==> src/rtl/ifetch_unit_pkg.sv <==
// Shared types and constants for the instruction fetch front-end.
package ifetch_unit_pkg;

  localparam int unsigned DEF_ADD_WIDTH  = 5;
  localparam int unsigned DEF_DATA_WIDTH = 32;
  localparam int unsigned DEF_RESET_PC   = 0;
  localparam longint unsigned IMEM_WORDS = 64'd1 << DEF_ADD_WIDTH;

  typedef struct packed {
    logic [DEF_DATA_WIDTH-1:0] pc;
    logic [DEF_DATA_WIDTH-1:0] instr;
    logic                      fault;
  } fetch_entry_t;

endpackage

==> src/rtl/ifetch_fifo.sv <==
// Small synchronous FIFO holding prefetched instructions; flush wins over push.
module ifetch_fifo #(
  parameter int unsigned Width = 65,
  parameter int unsigned DEPTH = 2
) (
  input  logic             clk,
  input  logic             rst_n,
  input  logic             push,
  input  logic             pop,
  input  logic             flush,
  input  logic [Width-1:0] wdata,
  output logic             full,
  output logic             empty,
  output logic [Width-1:0] head
);

  localparam int unsigned PtrW = (DEPTH > 1) ? $clog2(DEPTH) : 1;
  localparam int unsigned CntW = $clog2(DEPTH + 1);

  logic [Width-1:0] mem_q [DEPTH];
  logic [PtrW-1:0]  wr_ptr_q, wr_ptr_d, rd_ptr_q, rd_ptr_d;
  logic [CntW-1:0]  count_q, count_d;
  logic             do_push, do_pop;

  function automatic logic [PtrW-1:0] ptr_inc(input logic [PtrW-1:0] p);
    return (p == PtrW'(DEPTH - 1)) ? '0 : p + PtrW'(1);
  endfunction

  assign full    = (count_q == CntW'(DEPTH));
  assign empty   = (count_q == '0);
  assign do_pop  = pop & ~empty;
  // A full buffer can still accept a write when the head leaves in the same cycle.
  assign do_push = push & (~full | do_pop);
  assign head    = empty ? '0 : mem_q[rd_ptr_q];

  always_comb begin
    wr_ptr_d = wr_ptr_q;
    rd_ptr_d = rd_ptr_q;
    count_d  = count_q;
    if (flush) begin
      wr_ptr_d = '0;
      rd_ptr_d = '0;
      count_d  = '0;
    end else begin
      if (do_push) wr_ptr_d = ptr_inc(wr_ptr_q);
      if (do_pop)  rd_ptr_d = ptr_inc(rd_ptr_q);
      unique case ({do_push, do_pop})
        2'b10:   count_d = count_q + CntW'(1);
        2'b01:   count_d = count_q - CntW'(1);
        default: count_d = count_q;
      endcase
    end
  end

  always_ff @(posedge clk or negedge rst_n) begin
    if (!rst_n) begin
      wr_ptr_q <= '0;
      rd_ptr_q <= '0;
      count_q  <= '0;
    end else begin
      wr_ptr_q <= wr_ptr_d;
      rd_ptr_q <= rd_ptr_d;
      count_q  <= count_d;
    end
  end

  always_ff @(posedge clk) begin
    if (do_push && !flush) mem_q[wr_ptr_q] <= wdata;
  end

endmodule

==> src/rtl/ifetch_unit.sv <==
// Instruction fetch front-end: owns the fetch PC, reads the async instruction
// memory and queues fetched words for decode through a valid/ready handshake.
module ifetch_unit
  import ifetch_unit_pkg::*;
#(
  parameter int unsigned addWidth  = DEF_ADD_WIDTH,
  parameter int unsigned dataWidth = DEF_DATA_WIDTH,
  parameter int unsigned DEPTH     = 2,
  parameter int unsigned RESET_PC  = DEF_RESET_PC
) (
  input  logic                 clk,
  input  logic                 rst_n,
  output logic [dataWidth-1:0] mem_addr,
  input  logic [dataWidth-1:0] mem_rdata,
  input  logic                 fetch_en,
  input  logic                 redirect_valid,
  input  logic [dataWidth-1:0] redirect_pc,
  output logic                 instr_valid,
  input  logic                 instr_ready,
  output logic [dataWidth-1:0] instr,
  output logic [dataWidth-1:0] instr_pc,
  output logic                 instr_fault
);

  typedef struct packed {
    logic [dataWidth-1:0] pc;
    logic [dataWidth-1:0] instr;
    logic                 fault;
  } entry_t;

  logic [dataWidth-1:0] fetch_pc_q, fetch_pc_d;
  logic                 push, pop, full, empty, fault;
  entry_t               wr_entry, head;

  // Out of range means any address bit at or above addWidth is set.
  if (addWidth < dataWidth) begin : g_fault
    assign fault = |fetch_pc_q[dataWidth-1:addWidth];
  end else begin : g_no_fault
    assign fault = 1'b0;
  end

  assign mem_addr    = fetch_pc_q;
  assign instr_valid = ~empty;
  assign pop         = instr_valid & instr_ready;
  assign push        = fetch_en & ~redirect_valid & (~full | pop);
  assign wr_entry    = '{pc: fetch_pc_q, instr: mem_rdata, fault: fault};
  assign instr       = head.instr;
  assign instr_pc    = head.pc;
  assign instr_fault = head.fault;

  always_comb begin
    fetch_pc_d = fetch_pc_q;
    if (redirect_valid) begin
      fetch_pc_d = redirect_pc;
    end else if (push) begin
      fetch_pc_d = fetch_pc_q + dataWidth'(1);
    end
  end

  always_ff @(posedge clk or negedge rst_n) begin
    if (!rst_n) begin
      fetch_pc_q <= dataWidth'(RESET_PC);
    end else begin
      fetch_pc_q <= fetch_pc_d;
    end
  end

  ifetch_fifo #(
    .Width($bits(entry_t)),
    .DEPTH(DEPTH)
  ) u_fifo (
    .clk  (clk),
    .rst_n(rst_n),
    .push (push),
    .pop  (pop),
    .flush(redirect_valid),
    .wdata(wr_entry),
    .full (full),
    .empty(empty),
    .head (head)
  );

endmodule

==> config.mk <==
export PLATFORM = asap7
export DESIGN_NAME = ifetch_unit
export DESIGN_NICKNAME = d
export VERILOG_FILES = /design/src/rtl/ifetch_unit_pkg.sv /design/src/rtl/ifetch_fifo.sv /design/src/rtl/ifetch_unit.sv
export SDC_FILE = /design/constraint.sdc
export NUM_CORES = 1
export LEC_CHECK = 0
export ABC_AREA = 1
export BUFFER_PORTS_ARGS = -buffer_cell BUFx2_ASAP7_75t_R
export CORE_MARGIN = 3
export CORE_UTILIZATION = 55
export CORNER = TC
export DETAILED_ROUTE_END_ITERATION = 10
export PLACE_DENSITY = 0.81
export REMOVE_ABC_BUFFERS = 1
export SYNTH_ARGS = -nofsm -noshare
export SYNTH_HDL_FRONTEND = slang
export SYNTH_SLANG_ARGS = --single-unit
==> constraint.sdc <==
# times in ps, capacitances in fF
create_clock -name clk -period 320 [get_ports clk]
set_input_delay 32 -clock clk [delete_from_list [all_inputs] [get_ports clk]]
set_output_delay 32 -clock clk [all_outputs]
set_load 2 [all_outputs]
==> impl_metrics.toml, run 1 <==
[floorplan]
core_um2 = 218
die-area_um2 = 440
start_util_pct = 56.6
pin_count = 167
die_width_um = 21.0
num_rows = 54
die_y_um = 21.0

[worst_setup_path]
crit_family = "buffers and inverters"
startpoint = "u_fifo.rd_ptr_q$_DFFE_PN0P_"
ff2ff_path_depth = 8
cpPeakStageDelay_ps = 63
path_class = "flop to output port"
r2r_end = "u_fifo.mem_q[0][13]$_DFFE_PP_"
cp_slowest_cell = "DFFASRHQNx1"
critPathBufInv = 4
cp_num_cells = 5
cp_common_cell = "BUFx3"
cp_cell_sequence = "BUFx3 -> INVx3 -> BUFx6f -> AOI21x1 -> BUFx3"
cp_max_fo = 34
crit_path_end = "instr_pc[26]"
cp-end-kind = "output port"
critPathRequiredTime_ps = 288
crit_arrival_ps = 304
start_kind = "flop"
r2r_start = "u_fifo.count_q[0]$_DFFE_PN0P_"
rrSetupSlack_ps = 7

[logic_synthesis]
synth_top_cell_area_share_pct = 30.7
syn_inst = 906
synth_cell_types = 31
syn_area_um2 = 124
synthArstFlopShare_pct = 21.7
synth_common_cells = "173 x NOR2x1, 130 x DFFHQNx1, 109 x AO21x1"
yosys-top-cells-area = "DFFHQNx1 31%, NOR2x1 12%, DFFASRHQNx1 11%, AO21x1 7.7%, AO21x2 7.4%"
synth-seq-cells = 166
ys_seq_area_share_pct = 41.7
yosys.area.top_type = "DFFHQNx1"
synth_area_per_cell_um2 = 0.136
synth_warnings = 1
synth_flop_cell = "DFFHQNx1"
synth.most_common_cell = "NOR2x1"

[sta]
holdWs_ps = 2.41
fin_worst_skew_ps = 6.40
setup_viol = 65
slew_viol_final = 0
grt_setup_unrepaired = "true"
setup_tns_ps = -666
finalHoldViolCount = 0
fmax_ghz = 2.98
fin_ws_ps = -15.8
period_needed_ps = 336
worst_pin_slew_ps = 168
min_period_over_period_pct = 105
slew-limit-headroom_pct = 47.6

[place]
hpwlAfterDp_um = 2150
post_dp_cell_area_um2 = 137
dpl_worst_slack_ps = 17.8
dp_cells = 1177
io_buffers = 166
routabilityCongestion = 0.570

[hold_path]
min-delay-start = "redirect_pc[14]"
hold_path_class = "primary input to flop"

[routing]
avgViaCountPerCell = 6.94
drt-pass1-iter-count = 3
drt_first_iter_violations = 233
drtAntennaViolNets = 0
route.detailed.drc = 0
wl_per_cell_um = 2.30
vias = 9646
routed_wl_um = 3190

[finish]
nets = 1338
layoutNonFillerInstCount = 1390
final_core_util_pct = 73.3
insertedDiodeCount = 0
area_growth_syn_to_layout_pct = 29.4
postLayoutCellArea_um2 = 160
layout-drive-gt1-share_pct = 42.1

[cts]
clock_sinks = 166
htree_levels = 4
cts_buffers = 17
cts_root_buf = "BUFx4"
clockBufferDepth = 2
cts_tree = "built"
clkTransAtPathRegs_ps = 18
insertion_delay_ps = 86

[run]
cap_violations = 0

[outcome]
violations = "negative setup slack"
status = "finished, violations left"

[global_route]
grt_pass1_vias = 8952
overflow = 0
grt_start_max_net_pins = 43
grt_pass1_wl_um = 4720
grt_use_total_pct = 8.30

[power]
total_power_mw = 2.46
power.density_nw_per_um2 = 15400
p_leak_nw = 131
irDropWorstVdd_v = 0.00529
[worst register-to-register path, stage by stage (launching register included)]
cell         delay [ps]
DFFASRHQNx1          63
BUFx3                27
INVx2                13
OR3x2                41
NAND3x2              26
NOR2x2               38
BUFx6f               40
NOR2x1               31
AO21x1               19
[cell type report]
cell class                 count  area [um^2]
inverter                      49         2.22
tap                          108         3.15
sequential                   166         51.6
clock inverter                12         2.25
multi-input combinational    630         64.3
fill                        1080         58.3
timing repair buffer         369         30.8
clock buffer                  20         3.89
tie                           36         1.57
[registers in the layout, summed over array words and instances (netlist names)]
signal / count
mem_addr: 32
u_fifo.count_q: 2
u_fifo.mem_q: 130
u_fifo.rd_ptr_q: 1
u_fifo.wr_ptr_q: 1
[how the worst min path moves through the flow]
stage / slack, ps / cells past startpoint / to
after global placement: 56 / 3 / mem_addr[10]$_DFFE_PN0P_
after floorplan: 11 / 0 / mem_addr[0]$_DFFE_PN0P_
final: 2 / 5 / mem_addr[14]$_DFFE_PN0P_
after CTS: 0.1 / 4 / u_fifo.mem_q[1][4]$_DFFE_PP_
after global routing: 0.07 / 5 / mem_addr[19]$_DFFE_PN0P_
after detailed placement: 57 / 3 / mem_addr[4]$_DFFE_PN0P_
[placed cells by master (no fill, tap or decap), drive strengths merged]
cell type	n
XOR2	15
NOR2	177
OR3	3
OR2	1
AOI21	74
OAI21	45
AND3	4
DFFASRHQN	36
NAND3	6
TIEHI	36
AO22	1
INV	56
DFFHQN	130
OA21	6
AND2	14
XNOR2	2
NAND2	41
NOR3	2
BUF	389
AOI22	30
AND4	10
AO21	199
CKINVDC	5
[power breakdown]
group | total [mW] | switching, mW | internal, mW
Sequential | 1.02 | 0.148 | 0.876
Clock | 0.539 | 0.265 | 0.274
Combinational | 0.893 | 0.409 | 0.484
[timing repair]
action                                  in CTS  in global routing
gates cloned                                 2                  7
endpoints found under the setup margin      65                 86
endpoints found under the hold margin      135                 15
hold buffers                               150                 11
resized for setup                           66                 32
setup buffers                                4                  7
pin swaps                                    0                  5
[cell families (layout without fill, tap and decap cells)]
logic type                count (synthesis)  after routing  share of synthesized area (%)
and+or+nand+nor                         257            258                           19.1
other                                     1             36                         0.0354
xor gates and xnor gates                 17             17                           2.21
DFF                                     166            166                           41.7
buffers and inverters                   110            450                           6.35
AOI/OAI and AO/OA                       355            355                           30.5
[layer usage]
| layer | part of all wire [%] | GRT usage (%) | vias up | wire, um |
|---|---|---|---|---|
| M1 | - | - | 3729 | - |
| M2 | 35 | 17.9 | 5176 | 1110 |
| M3 | 46 | 16.1 | 634 | 1470 |
| M4 | 15 | 3.79 | 107 | 470 |
| M5 | 4.4 | 2.75 | 0 | 140 |
| M6 | 0 | 0 | 0 | 0 |
| M7 | 0 | 0 | - | 0 |
No activity file was read; power rests on OpenSTA's default activity.
==> run 2: changes to the inputs <==
--- a/config.mk
+++ b/config.mk
@@ -11,6 +11,7 @@
 export CORE_UTILIZATION = 55
 export CORNER = TC
 export DETAILED_ROUTE_END_ITERATION = 10
+export MAX_ROUTING_LAYER = M5
 export PLACE_DENSITY = 0.81
 export REMOVE_ABC_BUFFERS = 1
 export SYNTH_ARGS = -nofsm -noshare
==> impl_metrics.toml, run 2 (synthesis gave the netlist of run 1 again) <==
[routing]
routed_wl_um = 3060
avgViaCountPerCell = 6.93
drt_first_iter_violations = 224
drtAntennaViolNets = 0
vias = 9565
wl_per_cell_um = 2.22
drt-pass1-iter-count = 3
route.detailed.drc = 0

[outcome]
violations = "negative setup slack"
status = "finished, violations left"

[global_route]
gr-usage-m4_pct = 3.73
gr-max-usage-layer = "M2"
grt_pass1_vias = 8664
overflow = 0
grt_pass1_wl_um = 4650
grt_use_m2_pct = 18.2
grt_start_max_net_pins = 64
grt_use_total_pct = 10.6
grtUsagem3_pct = 15.9

[finish]
mostFrequentLayoutCells = "283 x BUFx2, 173 x NOR2x1, 130 x DFFHQNx1"
layout-drive-gt1-share_pct = 41.7
largest_register_ff_count = 130
top_register = "u_fifo.mem_q"
area_growth_syn_to_layout_pct = 27.6
fillers = 1073
layout_commonest_cell = "BUFx2"
insertedDiodeCount = 0
nets = 1328

[power]
power.density_nw_per_um2 = 15600
total_power_mw = 2.47
p_sw_share_pct = 32.2
pwr-share-seq_pct = 41.6
clockPowerShare_pct = 24.2
p_leak_nw = 127
p_sw_mw = 0.795
pwr-share-comb_pct = 34.2
irDropWorstVdd_v = 0.00528
p_int_mw = 1.67

[floorplan]
die_y_um = 21.0
pin_count = 167
die_width_um = 21.0
die-area_um2 = 440
core_um2 = 218
start_util_pct = 56.6
num_rows = 54

[sta]
worst_pin_slew_ps = 170
fmax_ghz = 3.02
holdWs_ps = 2.00
fin_ws_ps = -11.3
period_needed_ps = 331
finalHoldViolCount = 0
min_period_over_period_pct = 104
slew_viol_final = 0
setup_viol = 54
fin_worst_skew_ps = 6.70
grt_setup_unrepaired = "true"
slew-limit-headroom_pct = 46.8

[cts]
cts_buffers = 17
clockBufferDepth = 2
cts_root_buf = "BUFx4"
clock_sinks = 166
clkTransAtPathRegs_ps = 19
cts_tree = "built"
insertion_delay_ps = 86
htree_levels = 4

[worst_setup_path]
critPathRequiredTime_ps = 288
cp-end-kind = "output port"
ff2ff_path_depth = 7
r2r_start = "u_fifo.count_q[1]$_DFFE_PN0P_"
path_class = "flop to output port"
rrSetupSlack_ps = 10
cp_max_fo = 43
start_kind = "flop"
r2r_end = "u_fifo.mem_q[0][15]$_DFFE_PP_"
crit_arrival_ps = 299

[place]
hpwlAfterDp_um = 2130
routabilityCongestion = 0.628
io_buffers = 166

[hold_path]
hold_path_class = "primary input to asynchronous set/reset pin"

[run]
cap_violations = 0
==> run 2: cell types whose count changed in the layout (fill, tap and decap cells not counted), moves of 3 or more <==
cell     change
BUFx2       +20
BUFx12f      -6
BUFx3       -18
BUFx4f       +3
BUFx6f      -10
BUFx10       +3
==> run 2: what timing repair did <==
item | CTS | global route
hold endpoints to repair | 135 | 30
gates cloned | 0 | 3
pin swaps | 1 | 7
gates resized for setup | 28 | 43
hold buffers | 144 | 25
endpoints found under the setup margin | 64 | 71
setup buffers | 2 | 0
==> run 2: critical path, stage by stage, from the launching register on <==
cell and delay, ps:
DFFASRHQNx1 76, INVx3 17, BUFx10 31, AOI21x1 23, BUFx2 28
==> run 2: worst max path at each step <==
stage | from | end | slack, ps | depth (start not counted)
6_report | u_fifo.rd_ptr_q$_DFFE_PN0P_ | instr_pc[23] | -11 | 4
5_1_grt | u_fifo.count_q[1]$_DFFE_PN0P_ | instr_pc[6] | -18 | 5
4_1_cts | u_fifo.count_q[1]$_DFFE_PN0P_ | instr[29] | -2 | 5
3_5_place_dp | u_fifo.count_q[0]$_DFFE_PN0P_ | mem_addr[23]$_DFFE_PN0P_ | 21 | 8
3_3_place_gp | u_fifo.count_q[0]$_DFFE_PN0P_ | mem_addr[23]$_DFFE_PN0P_ | 25 | 8
2_1_floorplan | u_fifo.rd_ptr_q$_DFFE_PN0P_ | u_fifo.rd_ptr_q$_DFFE_PN0P_ | -382 | 3
==> run 2: final cells by class <==
| type | instances | area (um^2) | area share [%] |
|---|---|---|---|
| multi-input combinational | 629 | 64.2 | 40.7 |
| timing repair buffer | 360 | 28.6 | 18.2 |
| clock inverter | 8 | 1.25 | 0.795 |
| tap | 108 | 3.15 | 2.00 |
| sequential | 166 | 51.6 | 32.7 |
| clock buffer | 24 | 5.09 | 3.23 |
| tie | 36 | 1.57 | 0.999 |
| inverter | 49 | 2.22 | 1.41 |
==> run 2: metrics by stage <==
| step | setup TNS, ps | cell area (um^2) | util, % | std cells | setup slack, ps |
|---|---|---|---|---|---|
| finish | -248 | 158 | 72.3 | 1380 | -11.3 |
| global route | -822 | 158 | 72.3 | 1380 | -18.5 |
| CTS | -2.80 | 154 | 70.8 | 1352 | -2.45 |
| detailed placement | 0 | 137 | 62.7 | 1174 | 21.0 |
| global placement | 0 | 137 | 62.7 | 1174 | 24.8 |
| floorplan | -43577 | 119 | - | 880 | -382 |
==> run 2: power by group through the flow <==
stage / logic [mW] / registers [mW] / clock network (mW)
2_1_floorplan: 0.578 / 1.04 / 0
3_3_place_gp: 0.753 / 1.04 / 0
3_5_place_dp: 0.760 / 1.04 / 0
4_1_cts: 0.812 / 1.02 / 0.602
5_1_grt: 0.891 / 1.03 / 0.621
6_report: 0.844 / 1.03 / 0.598
==> run 2: metal layers <==
metal | wire (um) | share of wire, %
M4 | 394 | 13
M2 | 1120 | 37
M6 | 0 | 0
M7 | 0 | 0
M5 | 106 | 3.5
M3 | 1440 | 47
